### config.mk
export PLATFORM = asap7
export DESIGN_NAME = core_inst_seq
export DESIGN_NICKNAME = d
export VERILOG_FILES = /design/src/rtl/core_pkg.sv /design/src/rtl/core_inst_seq_inst_pipe.sv /design/src/rtl/core_inst_seq.sv
export SDC_FILE = /design/constraint.sdc
export NUM_CORES = 1
export LEC_CHECK = 0
export BUFFER_PORTS_ARGS = -buffer_cell BUFx2_ASAP7_75t_R
export CORE_MARGIN = 1.2
export CORE_UTILIZATION = 30
export CORNER = BC
export DETAILED_ROUTE_END_ITERATION = 6
export SYNTH_ARGS = -nofsm -noshare
export SYNTH_HDL_FRONTEND = slang
export SYNTH_HIERARCHICAL = 1
export SYNTH_MINIMUM_KEEP_SIZE = 0
export SYNTH_SLANG_ARGS = --single-unit
### constraint.sdc
# times in ps, capacitances in fF
create_clock -name clk -period 230 [get_ports clk]
set_input_delay 23 -clock clk [delete_from_list [all_inputs] [get_ports clk]]
set_output_delay 23 -clock clk [all_outputs]
set_load 1 [all_outputs]
### src/rtl/core_pkg.sv
// Shared constants for the core instruction sequencer: opcodes, inst-word bit map,
// MAC codes and the payload carried by the one-stage delay pipe.
package core_pkg;

    localparam int INST_W     = 20;
    localparam int INST_ADD_W = 4;

    localparam logic [2:0] OP_LOAD_Q   = 3'd0;
    localparam logic [2:0] OP_LOAD_K   = 3'd1;
    localparam logic [2:0] OP_KLOAD    = 3'd2;
    localparam logic [2:0] OP_EXEC     = 3'd3;
    localparam logic [2:0] OP_DRAIN    = 3'd4;
    localparam logic [2:0] OP_NORM_ACC = 3'd5;
    localparam logic [2:0] OP_NORM_DIV = 3'd6;
    localparam logic [2:0] OP_RSVD     = 3'd7;

    localparam int INST_VPROD     = 19;
    localparam int INST_DIV       = 18;
    localparam int INST_ACC       = 17;
    localparam int INST_OFIFO_RD  = 16;
    localparam int INST_QKADD_LSB = 12;
    localparam int INST_PADD_LSB  = 8;
    localparam int INST_MAC_LSB   = 6;
    localparam int INST_QMEM_RD   = 5;
    localparam int INST_QMEM_WR   = 4;
    localparam int INST_KMEM_RD   = 3;
    localparam int INST_KMEM_WR   = 2;
    localparam int INST_PMEM_RD   = 1;
    localparam int INST_PMEM_WR   = 0;

    localparam logic [1:0] MAC_IDLE  = 2'b00;
    localparam logic [1:0] MAC_KLOAD = 2'b10;
    localparam logic [1:0] MAC_EXEC  = 2'b01;

    // Fields that appear one cycle after the SRAM/OFIFO strobe that feeds them.
    typedef struct packed {
        logic [1:0]            mac;
        logic                  sfp_acc;
        logic                  sfp_div;
        logic                  pmem_wr;
        logic [INST_ADD_W-1:0] pmem_add;
    } dly_t;

    function automatic logic [INST_ADD_W-1:0] wrap_addr(input int base, input int idx, input int depth);
        return INST_ADD_W'((base + idx) % depth);
    endfunction

endpackage

### src/rtl/core_inst_seq_inst_pipe.sv
// One-stage register that delays the t+1 instruction fields behind their strobes.
module inst_pipe
    import core_pkg::*;
(
    input  logic clk,
    input  logic clr_i,
    input  dly_t d_i,
    output dly_t q_o
);

    dly_t pipe_q;

    always_ff @(posedge clk) begin
        // NOTE: sequential state is always assigned with <= so every flop samples pre-edge values.
        if (clr_i) pipe_q <= '0;
        else       pipe_q <= d_i;
    end

    assign q_o = pipe_q;

endmodule

### src/rtl/core_inst_seq.sv
// Command sequencer: expands one accepted command into per-cycle SRAM, MAC, OFIFO and
// SFP strobes on the 20-bit inst bus, with read-latency-aligned delayed fields.
module core_inst_seq
    import core_pkg::*;
#(
    parameter  int QK_DEPTH = 16,
    parameter  int P_DEPTH  = 16,
    parameter  int LEN_W    = 5,
    localparam int QK_AW    = $clog2(QK_DEPTH),
    localparam int P_AW     = $clog2(P_DEPTH),
    localparam int BASE_W   = (QK_AW > P_AW) ? QK_AW : P_AW
) (
    input  logic              clk,
    input  logic              reset,
    input  logic              cmd_valid,
    output logic              cmd_ready,
    input  logic [2:0]        cmd_op,
    input  logic [BASE_W-1:0] cmd_base,
    input  logic [LEN_W-1:0]  cmd_len,
    input  logic              cmd_vprod,
    input  logic              ofifo_valid,
    output logic              in_req,
    output logic [INST_W-1:0] inst,
    output logic              busy,
    output logic              done,
    output logic              err
);

    if (QK_DEPTH < 2 || QK_DEPTH > 2**INST_ADD_W || P_DEPTH < 2 || P_DEPTH > 2**INST_ADD_W) begin : g_depth_check
        $error("core_inst_seq: QK_DEPTH and P_DEPTH must lie in 2..16 to fit the inst address fields");
    end

    localparam logic [1:0] S_IDLE  = 2'd0;
    localparam logic [1:0] S_ISSUE = 2'd1;
    localparam logic [1:0] S_TAIL  = 2'd2;
    localparam logic [1:0] S_DONE  = 2'd3;

    logic [1:0]            state_q, state_d;
    logic [LEN_W-1:0]      cnt_q, cnt_d;
    logic [2:0]            op_q, op_d;
    logic [BASE_W-1:0]     base_q, base_d;
    logic [LEN_W-1:0]      len_q, len_d;
    logic                  vprod_q, vprod_d;
    logic                  err_q, err_d;
    logic [INST_W-1:0]     imm_q, imm_d;
    logic                  in_req_q, in_req_d;
    logic [INST_ADD_W-1:0] drain_add_q, drain_add_d;
    logic                  vprod_out_q, busy_q, done_q;

    logic                  issue;
    logic [2:0]            beat_op;
    logic [BASE_W-1:0]     beat_base;
    logic [LEN_W-1:0]      beat_idx;
    logic [INST_ADD_W-1:0] qk_addr, p_addr;
    dly_t                  pipe_d, pipe_q;

    // The beat decided in this cycle becomes visible after the next edge, so a DRAIN
    // beat is issued when ofifo_valid is seen high in the cycle before its ofifo_rd.
    always_comb begin
        // NOTE: every combinational output gets a default first so no path infers a latch.
        state_d   = state_q;
        cnt_d     = cnt_q;
        op_d      = op_q;
        base_d    = base_q;
        len_d     = len_q;
        vprod_d   = vprod_q;
        err_d     = err_q;
        issue     = 1'b0;
        beat_op   = op_q;
        beat_base = base_q;
        beat_idx  = cnt_q;
        case (state_q)
            S_IDLE: begin
                if (cmd_valid) begin
                    op_d      = cmd_op;
                    base_d    = cmd_base;
                    len_d     = cmd_len;
                    vprod_d   = cmd_vprod;
                    err_d     = 1'b0;
                    cnt_d     = '0;
                    beat_op   = cmd_op;
                    beat_base = cmd_base;
                    beat_idx  = '0;
                    if (cmd_op == OP_RSVD) begin
                        state_d = S_DONE;
                        err_d   = 1'b1;
                    end else if (cmd_len == '0) begin
                        state_d = S_DONE;
                    end else begin
                        state_d = S_ISSUE;
                        issue   = (cmd_op != OP_DRAIN) || ofifo_valid;
                    end
                end
            end
            S_ISSUE: begin
                if (cnt_q == len_q) state_d = S_TAIL;
                else                issue   = (op_q != OP_DRAIN) || ofifo_valid;
            end
            S_TAIL:  state_d = S_DONE;
            default: state_d = S_IDLE;
        endcase
        if (issue) cnt_d = beat_idx + LEN_W'(1);
    end

    always_comb begin
        imm_d       = '0;
        in_req_d    = 1'b0;
        drain_add_d = '0;
        qk_addr     = wrap_addr(int'(beat_base[QK_AW-1:0]), int'(beat_idx), QK_DEPTH);
        p_addr      = wrap_addr(int'(beat_base[P_AW-1:0]), int'(beat_idx), P_DEPTH);
        if (issue) begin
            case (beat_op)
                OP_LOAD_Q: begin
                    imm_d[INST_QMEM_WR]                   = 1'b1;
                    imm_d[INST_QKADD_LSB +: INST_ADD_W]   = qk_addr;
                    in_req_d                              = 1'b1;
                end
                OP_LOAD_K: begin
                    imm_d[INST_KMEM_WR]                   = 1'b1;
                    imm_d[INST_QKADD_LSB +: INST_ADD_W]   = qk_addr;
                    in_req_d                              = 1'b1;
                end
                OP_KLOAD: begin
                    imm_d[INST_KMEM_RD]                   = 1'b1;
                    imm_d[INST_QKADD_LSB +: INST_ADD_W]   = qk_addr;
                end
                OP_EXEC: begin
                    imm_d[INST_QMEM_RD]                   = 1'b1;
                    imm_d[INST_QKADD_LSB +: INST_ADD_W]   = qk_addr;
                end
                OP_DRAIN: begin
                    imm_d[INST_OFIFO_RD]                  = 1'b1;
                    drain_add_d                           = p_addr;
                end
                OP_NORM_ACC, OP_NORM_DIV: begin
                    imm_d[INST_PMEM_RD]                   = 1'b1;
                    imm_d[INST_PADD_LSB +: INST_ADD_W]    = p_addr;
                end
                default: ;
            endcase
        end
    end

    // Delayed fields are derived from the strobes currently on the bus.
    always_comb begin
        pipe_d = '0;
        if (imm_q[INST_KMEM_RD])      pipe_d.mac = MAC_KLOAD;
        else if (imm_q[INST_QMEM_RD]) pipe_d.mac = MAC_EXEC;
        pipe_d.sfp_acc  = imm_q[INST_PMEM_RD] && (op_q == OP_NORM_ACC);
        pipe_d.sfp_div  = imm_q[INST_PMEM_RD] && (op_q == OP_NORM_DIV);
        pipe_d.pmem_wr  = imm_q[INST_OFIFO_RD];
        pipe_d.pmem_add = drain_add_q;
    end

    inst_pipe u_pipe (
        .clk   (clk),
        .clr_i (reset),
        .d_i   (pipe_d),
        .q_o   (pipe_q)
    );

    always_ff @(posedge clk) begin
        if (reset) begin
            state_q     <= S_IDLE;
            cnt_q       <= '0;
            err_q       <= 1'b0;
            imm_q       <= '0;
            in_req_q    <= 1'b0;
            drain_add_q <= '0;
            vprod_out_q <= 1'b0;
            busy_q      <= 1'b0;
            done_q      <= 1'b0;
        end else begin
            state_q     <= state_d;
            cnt_q       <= cnt_d;
            err_q       <= err_d;
            imm_q       <= imm_d;
            in_req_q    <= in_req_d;
            drain_add_q <= drain_add_d;
            vprod_out_q <= (state_d != S_IDLE) && vprod_d;
            busy_q      <= (state_d != S_IDLE);
            done_q      <= (state_d == S_DONE);
        end
    end

    // NOTE: command payload registers carry no reset; they are always loaded at accept before use.
    always_ff @(posedge clk) begin
        op_q    <= op_d;
        base_q  <= base_d;
        len_q   <= len_d;
        vprod_q <= vprod_d;
    end

    always_comb begin
        inst                                    = imm_q;
        inst[INST_VPROD]                        = vprod_out_q;
        inst[INST_DIV]                          = pipe_q.sfp_div;
        inst[INST_ACC]                          = pipe_q.sfp_acc;
        inst[INST_MAC_LSB +: 2]                 = pipe_q.mac;
        inst[INST_PMEM_WR]                      = pipe_q.pmem_wr;
        inst[INST_PADD_LSB +: INST_ADD_W]       = imm_q[INST_PADD_LSB +: INST_ADD_W] | pipe_q.pmem_add;
    end

    assign cmd_ready = (state_q == S_IDLE) && !reset;
    assign in_req    = in_req_q;
    assign busy      = busy_q;
    assign done      = done_q;
    assign err       = err_q;

endmodule

==> impl_metrics.py, run 1 <==
metrics = {
    "run_status": {
        "status": "completed",
    },
    "pwr": {
        "p_seq_share_pct": 52.2,
        "irDropWorstVdd_uv": 6850,
        "powerDensity_nw_per_um2": 21800,
        "p_clk_share_pct": 19.0,
        "power_frac_comb_pct": 28.8,
        "p_switching_w": 0.000259,
        "p_int_w": 0.000585,
        "switching_share_pct": 30.7,
        "leakage_nw": 23.7,
    },
    "clocking": {
        "clkSinkCount": 52,
        "cts-htree-levels": 2,
        "cts_tree": "built",
        "clk_latency_ps": 44,
        "cts_made_buffers": 5,
        "cts_root_buf": "BUFx2",
        "postCtsSetupRepairBufs": 0,
        "clock_path_buffers": 2,
        "clk_pin_slew_worst_paths_ps": 36,
    },
    "logic_synthesis": {
        "avgSynthCellArea_um2": 0.132,
        "synthDominantCellAreaShare_pct": 46.0,
        "ys_warn_count": 33,
        "post-synth-top-count-cell": "DFFHQNx1",
        "synth_top_area_cell": "DFFHQNx1",
        "syn-cell-area_um2": 33.0,
        "netlist-cell-type-count": 34,
        "ys.flop_type": "DFFHQNx1",
        "synth_commonest_cells": "DFFHQNx1 (52), INVx1 (46), AND2x2 (28)",
        "yosysSeqAreaShare_pct": 46.0,
        "async_flop_share_pct": 0,
        "synth_fp_nets": 267,
        "syn_inst": 250,
        "ys_top_cells_by_area": "DFFHQNx1 (46%), AND2x2 (7.4%), INVx1 (6.1%), NOR2x1 (4.0%), AO21x1 (3.4%)",
        "ys_ff_latch": 52,
    },
    "global_routing": {
        "gr-total-overflow": 0,
        "grt_pass1_vias": 1920,
        "grt_pass1_wl_um": 835,
        "grt_usage_pct": 3.85,
        "grt_start_max_net_pins": 18,
    },
    "sta": {
        "fin_crit_ps": 199,
        "final.period_utilization_pct": 86.5,
        "relSlewSlack_pct": 82.8,
        "fin_setup_tns_ps": 0,
        "drv_slew": 0,
        "fin_worst_skew_ps": 5.23,
        "hold_viol_final": 0,
        "max_freq_mhz": 5030,
        "finalSetupViolCount": 0,
        "rsz0062_at_grt": "no",
        "worst_slack_ps": 31.0,
        "tightestPinTransition_ps": 55.1,
    },
    "detailed_routing": {
        "wl_m4_um": 41,
        "drtAntennaViolNets": 0,
        "wl_per_cell_um": 1.34,
        "post_drt_via_cell_ratio": 5.16,
        "first_pass_iters": 3,
        "via_count": 1923,
        "drt-m2-wl_um": 201,
        "drt_wl_total_um": 498,
        "drtIter0Drc": 50,
        "drc": 0,
        "wl_m3_um": 230,
    },
    "finish": {
        "diodes": 0,
        "fin_area_um2": 38.6,
        "ff_latch_area_um2": 15.2,
        "multi_input_area_um2": 14.1,
        "final_util_pct": 36.1,
        "final.fill_count": 524,
        "synthToLayoutAreaGrowth_pct": 17.1,
        "drive_above_1_share_pct": 42.1,
        "final_net_count": 313,
    },
    "placed_design": {
        "dp_hpwl_um": 417,
        "place_area_um2": 37.3,
        "dpl_worst_slack_ps": 31.7,
        "gp_congestion": 0.521,
        "port_buffers": 41,
    },
    "worst_setup_path": {
        "worstPathRequired_ps": 263,
        "endpoint_kind": "flip-flop",
        "cp_data_arrival_time_ps": 232,
        "cp-start-kind": "flip-flop",
        "crit_fanout": 5,
        "critPathKind": "flip-flop to flip-flop",
    },
    "floorplan": {
        "ioPinCount": 42,
        "die_w_um": 12.9,
        "row_count": 38,
        "start_util_pct": 30.9,
        "dieArea_um2": 166,
        "coreArea_um2": 107,
        "dieHeight_um": 12.9,
    },
    "job": {
        "maxCapViolCount": 0,
    },
    "hold_path": {
        "hold_class": "primary input to flip-flop",
    },
}
==> flip-flops by register name, summed over array words and instances, names as in the netlist, 2 cells and up <==
name / cells
u_pipe/q_o: 9
op_q: 3
len_q: 5
imm_q: 14
state_q: 2
drain_add_q: 4
base_q: 4
cnt_q: 5
==> metrics by stage <==
step	instances	hold slack, ps	power [W]
4_1_cts	373	3.03	0.000849
3_3_place_gp	356	38.0	0.000694
3_5_place_dp	356	38.1	0.000695
5_1_grt	373	1.96	0.000872
2_1_floorplan	250	26.6	0.000661
6_report	373	2.06	0.000843
==> power groups by stage <==
stage	Clock, W	Sequential (W)	Combinational, W
global route	0.000172	0.000443	0.000257
finish	0.000160	0.000440	0.000243
detailed placement	0	0.000454	0.000241
floorplan	0	0.000454	0.000207
global placement	0	0.000454	0.000240
CTS	0.000163	0.000441	0.000245
==> cell usage in the layout (no fill, tap or decap), types with 7 or more instances in the layout <==
master    count
DFFHQNx1     52
BUFx3         7
NOR2x1       15
BUFx2        55
AND2x2       28
AND3x1        8
OA21x2        7
XNOR2x2       7
INVx1        46
NAND2x1      12
AO21x1       13
==> layout make-up <==
type | instances | share of cell area (%)
flip-flops and latches | 52 | 39.3
multi-input cells | 132 | 36.5
repair buffers | 58 | 11.4
well taps | 76 | 5.74
inverters | 47 | 5.44
clock buffers | 6 | 1.25
clock inverters | 2 | 0.453
==> critical path, cell delays in order, from the launching register on <==
cell and delay (ps):
DFFHQNx1 52, XNOR2x2 30, AND5x2 19, OA33x2 40, OR3x4 38, NOR2x1 9
==> metal layers <==
layer / track usage (%) / vias to the layer above / part of all wire [%]
M7: 0 / - / 0
M6: 0 / 0 / 0
M5: 1.69 / 0 / 5.0
M4: 1.64 / 27 / 8.2
M3: 7.56 / 72 / 46
M2: 7.95 / 973 / 40
M1: - / 851 / -
==> worst paths after layout <==
check / start / end / slack [ps] / depth (start not counted)
worst max-delay path: cnt_q[3] / imm_q[4] / 31 / 5
worst min-delay path: cmd_len[3] / len_q[3] / 2 / 3
worst max register to register: cnt_q[3] / imm_q[4] / 31 / 5
worst min register to register: drain_add_q[0] / u_pipe/q_o[0] / 37 / 2
==> what timing repair did <==
action / CTS / global route
hold buffers: 9 / 0
resized for setup: 0 / 0
endpoints found under the setup margin: 0 / 0
endpoints found under the hold margin: 9 / 0
==> cell families after synthesis <==
family | Yosys count | synth area share (%)
adders and majority gates | 1 | 0.398
xor gates and xnor gates | 12 | 5.97
buffers and inverters | 66 | 11.4
AOI/OAI and AO/OA | 33 | 11.0
DFF | 52 | 46.0
and+or+nand+nor | 86 | 25.4
(Power assumes the default switching activity.)
==> run 2: changes to the inputs <==
--- a/config.mk
+++ b/config.mk
@@ -6,10 +6,12 @@
 export NUM_CORES = 1
 export LEC_CHECK = 0
 export BUFFER_PORTS_ARGS = -buffer_cell BUFx2_ASAP7_75t_R
+export CORE_ASPECT_RATIO = 0.75
 export CORE_MARGIN = 1.2
 export CORE_UTILIZATION = 30
 export CORNER = BC
 export DETAILED_ROUTE_END_ITERATION = 6
+export SLEW_MARGIN = 20
 export SYNTH_ARGS = -nofsm -noshare
 export SYNTH_HDL_FRONTEND = slang
 export SYNTH_HIERARCHICAL = 1
==> run 2 against run 1 <==
Die area grew 0.31%. Register-to-register slack gained 4 ps. Combinational power shrank 2%. Hold slack gained 0.46 ps. Utilization shrank 0.45 points. Non-clock buffer count shrank 2. Global-route usage is essentially flat. Design area shrank 0.91%. Clock power grew 11%. Critical path type unchanged. Flip-flop and latch count is the same. Largest power group unchanged.
==> impl_metrics.py, run 2 (synthesized netlist as in run 1, its figures left out) <==
metrics = {
    "floorplan": {
        "row_count": 33,
        "dieArea_um2": 167,
        "die_w_um": 14.5,
        "start_util_pct": 30.8,
        "coreArea_um2": 107,
        "dieHeight_um": 11.5,
        "ioPinCount": 42,
    },
    "pwr": {
        "p_int_w": 0.000600,
        "p_switching_w": 0.000258,
        "total_power_w": 0.000858,
        "p_seq_share_pct": 51.5,
        "power_frac_comb_pct": 27.7,
        "irDropWorstVdd_uv": 4620,
        "powerDensity_nw_per_um2": 22400,
        "p_clk_share_pct": 20.8,
        "leakage_nw": 23.6,
        "switching_share_pct": 30.1,
    },
    "detailed_routing": {
        "wl_per_cell_um": 1.40,
        "first_pass_iters": 2,
        "via_count": 1904,
        "post_drt_via_cell_ratio": 5.27,
        "drc": 0,
        "drtIter0Drc": 16,
        "drtAntennaViolNets": 0,
        "drt_wl_total_um": 506,
    },
    "job": {
        "maxCapViolCount": 0,
    },
    "worst_setup_path": {
        "worstPathRequired_ps": 267,
        "cp-start-kind": "flip-flop",
        "cp_data_arrival_time_ps": 232,
        "endpoint_kind": "flip-flop",
        "critPathKind": "flip-flop to flip-flop",
        "crit_fanout": 5,
        "reg2reg_slack_ps": 35,
    },
    "finish": {
        "diodes": 0,
        "largest_reg_flops": 14,
        "synthToLayoutAreaGrowth_pct": 16.0,
        "final_common_cell": "DFFHQNx1",
        "drive_above_1_share_pct": 41.7,
        "final.fill_count": 517,
        "top_register": "imm_q",
        "final_net_count": 311,
        "layout_common_cells": "DFFHQNx1 (52), BUFx2 (51), INVx1 (46)",
    },
    "sta": {
        "finalSetupViolCount": 0,
        "relSlewSlack_pct": 82.0,
        "max_freq_mhz": 5120,
        "final.period_utilization_pct": 84.9,
        "worst_slack_ps": 34.7,
        "tightestPinTransition_ps": 57.7,
        "fin_setup_tns_ps": 0,
        "fin_crit_ps": 195,
        "rsz0062_at_grt": "no",
        "drv_slew": 0,
        "fin_worst_skew_ps": 2.95,
        "hold_viol_final": 0,
    },
    "global_routing": {
        "gr-total-overflow": 0,
        "grt_pass1_wl_um": 825,
        "grt_usage_pct": 3.89,
        "grt_start_max_net_pins": 24,
        "grt_pass1_vias": 1791,
    },
    "placed_design": {
        "gp_congestion": 0.511,
        "dpl_worst_slack_ps": 31.0,
        "dp_hpwl_um": 411,
        "port_buffers": 41,
    },
    "clocking": {
        "clk_latency_ps": 44,
        "clkSinkCount": 52,
        "cts_tree": "built",
        "cts_resized": 0,
        "cts-htree-levels": 2,
        "cts_made_buffers": 5,
        "cts_root_buf": "BUFx4",
        "clock_path_buffers": 2,
        "clk_pin_slew_worst_paths_ps": 22,
    },
    "run_status": {
        "status": "completed",
    },
    "hold_path": {
        "hold_class": "primary input to flip-flop",
    },
}
==> run 2: cell count changes in the layout (fill, tap and decap cells not counted), sizes merged <==
cell / delta
BUF: -2
==> run 2: per-layer routing <==
layer  up-vias  wire (µm)  global-route usage (%)
M1         847          -                       -
M2         960        236                    8.95
M3          70        214                    6.68
M4          27         35                    2.14
M6           0          0                       0
M7           -          0                       0
M5           0         20                    1.46
==> run 2: path summary, 6_finish.rpt <==
kind	startpoint	depth (start not counted)	to
min reg2reg	base_q[3]	1	base_q[3]
max reg2reg	cnt_q[3]	5	imm_q[2]
min	cmd_len[3]	3	len_q[3]
max	cnt_q[3]	5	imm_q[2]
==> run 2: power by group through the flow <==
stage                     Combinational (W)  Sequential [W]  Clock (W)
after floorplan                    0.000207        0.000454          0
after global placement             0.000236        0.000456          0
after detailed placement           0.000236        0.000456          0
after CTS                          0.000240        0.000442   0.000182
after global routing               0.000251        0.000445   0.000191
final                              0.000238        0.000442   0.000178
==> run 2: worst max-delay path, stage by stage (launching register included) <==
cell and delay [ps]:
DFFHQNx1 50, XNOR2x2 30, AND5x2 18, OA33x2 40, OR3x4 39, NOR2x1 9
==> run 2: through the flow <==
| stage | hold WS (ps) | std cells | util [%] | area [µm²] |
|---|---|---|---|---|
| after floorplan | 26.6 | 250 | - | 33.0 |
| after global placement | 37.9 | 344 | 34.3 | 36.8 |
| after detailed placement | 37.6 | 344 | 34.3 | 36.8 |
| after CTS | 1.56 | 361 | 35.7 | 38.3 |
| after global routing | 0.736 | 361 | 35.7 | 38.3 |
| final | 2.52 | 361 | 35.7 | 38.3 |
==> run 2: timing repair <==
| item | in CTS | in global routing |
|---|---|---|
| hold buffers | 9 | 0 |
| hold endpoints to repair | 9 | 0 |
| setup buffers | 0 | 0 |
==> run 2: area by class of cell <==
class / instances / area (µm²) / area share (%)
clock buffer: 6 / 0.583 / 1.52
sequential: 52 / 15.2 / 39.6
timing repair buffer: 56 / 4.23 / 11.0
inverter: 47 / 2.10 / 5.49
multi-input combinational: 132 / 14.1 / 36.8
clock inverter: 2 / 0.190 / 0.495
tap: 66 / 1.92 / 5.03
==> run 3: changes to the inputs <==
--- a/config.mk
+++ b/config.mk
@@ -5,6 +5,7 @@
 export SDC_FILE = /design/constraint.sdc
 export NUM_CORES = 1
 export LEC_CHECK = 0
+export ABC_AREA = 1
 export BUFFER_PORTS_ARGS = -buffer_cell BUFx2_ASAP7_75t_R
 export CORE_ASPECT_RATIO = 0.75
 export CORE_MARGIN = 1.2
==> constraint.sdc (replaced) <==
# times in ps, capacitances in fF
create_clock -name clk -period 158 [get_ports clk]
set_input_delay 15.8 -clock clk [delete_from_list [all_inputs] [get_ports clk]]
set_output_delay 15.8 -clock clk [all_outputs]
set_load 1 [all_outputs]
==> run 3 against run 2 <==
The flow now finishes with violations (negative setup slack). First-iteration DRC count down 6.3%. Non-clock buffer count up 56. Combinational power is 110% higher. Area after synthesis increased by 6.8%. Critical endpoint is now drain_add_q[3]. Highest routed layer unchanged. Routed wire length is 21% higher. Largest power group unchanged. Hold slack worse by 0.51 ps. Flip-flop and latch count unchanged. Sequential power rose by 36%.
==> impl_metrics.py, run 3 <==
metrics = {
    "clocking": {
        "clock_path_buffers": 2,
        "clk_pin_slew_worst_paths_ps": 21,
        "clkSinkCount": 52,
        "cts_tree": "built",
        "clk_latency_ps": 44,
        "cts-htree-levels": 2,
        "cts_root_buf": "BUFx4",
        "cts_made_buffers": 5,
    },
    "finish": {
        "largest_reg_flops": 14,
        "drive_above_1_share_pct": 45.5,
        "ff_latch_area_um2": 15.2,
        "synthToLayoutAreaGrowth_pct": 33.2,
        "fin_area_um2": 46.9,
        "top_register": "imm_q",
        "multi_input_area_um2": 16.0,
        "diodes": 0,
        "fin_cells": 457,
        "layout_common_cells": "INVx1 (69), BUFx2 (60), DFFHQNx1 (51)",
        "final_common_cell": "INVx1",
        "final.fill_count": 564,
        "final_net_count": 405,
    },
    "floorplan": {
        "ioPinCount": 42,
        "die_w_um": 14.9,
        "dieHeight_um": 11.8,
        "row_count": 34,
        "dieArea_um2": 176,
        "coreArea_um2": 114,
        "start_util_pct": 30.9,
    },
    "sta": {
        "finalSetupViolCount": 31,
        "fin_worst_skew_ps": 3.43,
        "relSlewSlack_pct": 83.0,
        "rsz0062_at_grt": "yes",
        "hold_viol_final": 0,
        "fin_hold_ws_ps": 2.00,
        "worst_slack_ps": -34.0,
        "fin_crit_ps": 192,
        "max_freq_mhz": 5210,
        "fin_setup_tns_ps": -767,
        "drv_slew": 0,
        "final.period_utilization_pct": 122,
        "tightestPinTransition_ps": 54.4,
    },
    "logic_synthesis": {
        "ys_top_cells_by_area": "DFFHQNx1 (43%), NOR2x1 (10%), INVx1 (9.2%), NAND2x1 (4.5%), NOR2x2 (4.1%)",
        "async_flop_share_pct": 0,
        "post-synth-top-count-cell": "INVx1",
        "synth_fp_nets": 302,
        "ys_ff_latch": 52,
        "syn_inst": 285,
        "yosysSeqAreaShare_pct": 43.0,
        "synthDominantCellAreaShare_pct": 43.0,
        "avgSynthCellArea_um2": 0.124,
        "syn-cell-area_um2": 35.2,
        "ys.flop_type": "DFFHQNx1",
        "ys_warn_count": 33,
        "synth_commonest_cells": "INVx1 (74), DFFHQNx1 (52), NOR2x1 (41)",
        "netlist-cell-type-count": 28,
        "synth_top_area_cell": "DFFHQNx1",
    },
    "hold_path": {
        "hold_class": "primary input to flip-flop",
        "hold_depth": 4,
    },
    "detailed_routing": {
        "drc": 0,
        "wl_m4_um": 35,
        "first_pass_iters": 2,
        "wl_per_cell_um": 1.34,
        "drt-m2-wl_um": 291,
        "via_count": 2307,
        "drtIter0Drc": 15,
        "wl_m3_um": 264,
        "post_drt_via_cell_ratio": 5.05,
        "drt_wl_total_um": 611,
        "top_layer_used": "M5",
        "drtAntennaViolNets": 0,
    },
    "worst_setup_path": {
        "critPathKind": "flip-flop to flip-flop",
        "crit_fanout": 5,
        "rr_worst_depth": 8,
        "endpoint_kind": "flip-flop",
        "cp-start-kind": "flip-flop",
        "worstPathRequired_ps": 193,
        "cp_data_arrival_time_ps": 227,
    },
    "placed_design": {
        "dp.cells": 424,
        "place_area_um2": 43.0,
        "port_buffers": 41,
        "gp_congestion": 0.530,
        "dp_hpwl_um": 483,
    },
    "pwr": {
        "p_int_w": 0.000964,
        "power_frac_comb_pct": 36.0,
        "powerDensity_nw_per_um2": 29800,
        "irDropWorstVdd_uv": 7360,
        "p_seq_share_pct": 43.0,
        "p_clk_share_pct": 20.9,
        "p_switching_w": 0.000436,
        "leakage_nw": 29.4,
        "switching_share_pct": 31.1,
    },
    "global_routing": {
        "grt_pass1_vias": 2210,
        "gr-total-overflow": 0,
        "grt_pass1_wl_um": 1040,
        "grt_start_max_net_pins": 16,
        "grt_usage_pct": 4.53,
    },
    "job": {
        "maxCapViolCount": 0,
    },
    "run_status": {
        "status": "finished, violations left",
        "violations": "negative setup slack",
    },
}
## run 3: cell count changes in the layout (fill, tap and decap cells not counted), sizes merged, moves of 5 or more
cell	change
NAND2	+9
INV	+28
XNOR2	-5
AND2	-23
XOR2	+5
BUF	+57
OAI21	+7
NOR2	+36
## run 3: repair_timing
item,4_1_cts,5_1_grt
gates resized for setup,16,11
hold buffers,17,0
setup buffers,5,3
hold endpoints to repair,12,0
pin swaps,16,8
endpoints found under the setup margin,29,32
cloned,1,0
## run 3: final cells by class
type | instances | share of cell area [%]
multi-input combinational | 141 | 34.0
sequential | 52 | 32.4
timing repair buffer | 112 | 20.1
inverter | 76 | 7.37
tap | 68 | 4.23
clock buffer | 7 | 1.74
clock inverter | 1 | 0.155
## run 3: routing by layer
metal / global-route usage (%) / up-vias
M7: 0 / -
M3: 8.18 / 70
M2: 11.1 / 1187
M1: - / 1025
M4: 1.74 / 25
M5: 1.15 / 0
M6: 0 / 0
## run 3: cell families (layout without fill, tap and decap cells)
logic type	count (synthesis)	after routing	share of synthesized area (%)
simple gates	95	95	27.4
buf+inv	92	196	13.8
flops	52	52	43.0
xor+xnor	12	12	5.46
compound gates	34	34	10.3
## run 3: final timing paths
check	end	startpoint	slack, ps
hold reg to reg	u_pipe/q_o[3]	drain_add_q[3]	39
hold / removal	op_q[2]	cmd_op[2]	2
setup / recovery	drain_add_q[3]	state_q[1]	-34
setup reg to reg	drain_add_q[3]	state_q[1]	-34
## run 3: stage by stage
step / total power (W) / setup WS, ps / util (%)
6_report: 0.00140 / -34.0 / 41.1
5_1_grt: 0.00145 / -41.3 / 41.1
4_1_cts: 0.00139 / -32.1 / 40.5
3_5_place_dp: 0.00107 / -38.8 / 37.7
3_3_place_gp: 0.00107 / -35.7 / 37.7
2_1_floorplan: 0.000945 / -52.4 / -
## run 3: worst max-delay path, cell delays in order (launching register included)
cell,delay [ps]
DFFHQNx2,49
NAND2x2,15
NOR2x2,15
BUFx6f,20
NOR2x2,7
AO21x1,15
XNOR2x2,26
XOR2x2,23
NOR2x1,9
## run 3: power by group through the flow
stage | clock [W] | sequential, W | combinational, W
2_1_floorplan | 0 | 0.000628 | 0.000317
3_3_place_gp | 0 | 0.000623 | 0.000443
3_5_place_dp | 0 | 0.000623 | 0.000446
4_1_cts | 0.000300 | 0.000602 | 0.000485
5_1_grt | 0.000313 | 0.000606 | 0.000528
6_report | 0.000293 | 0.000603 | 0.000504
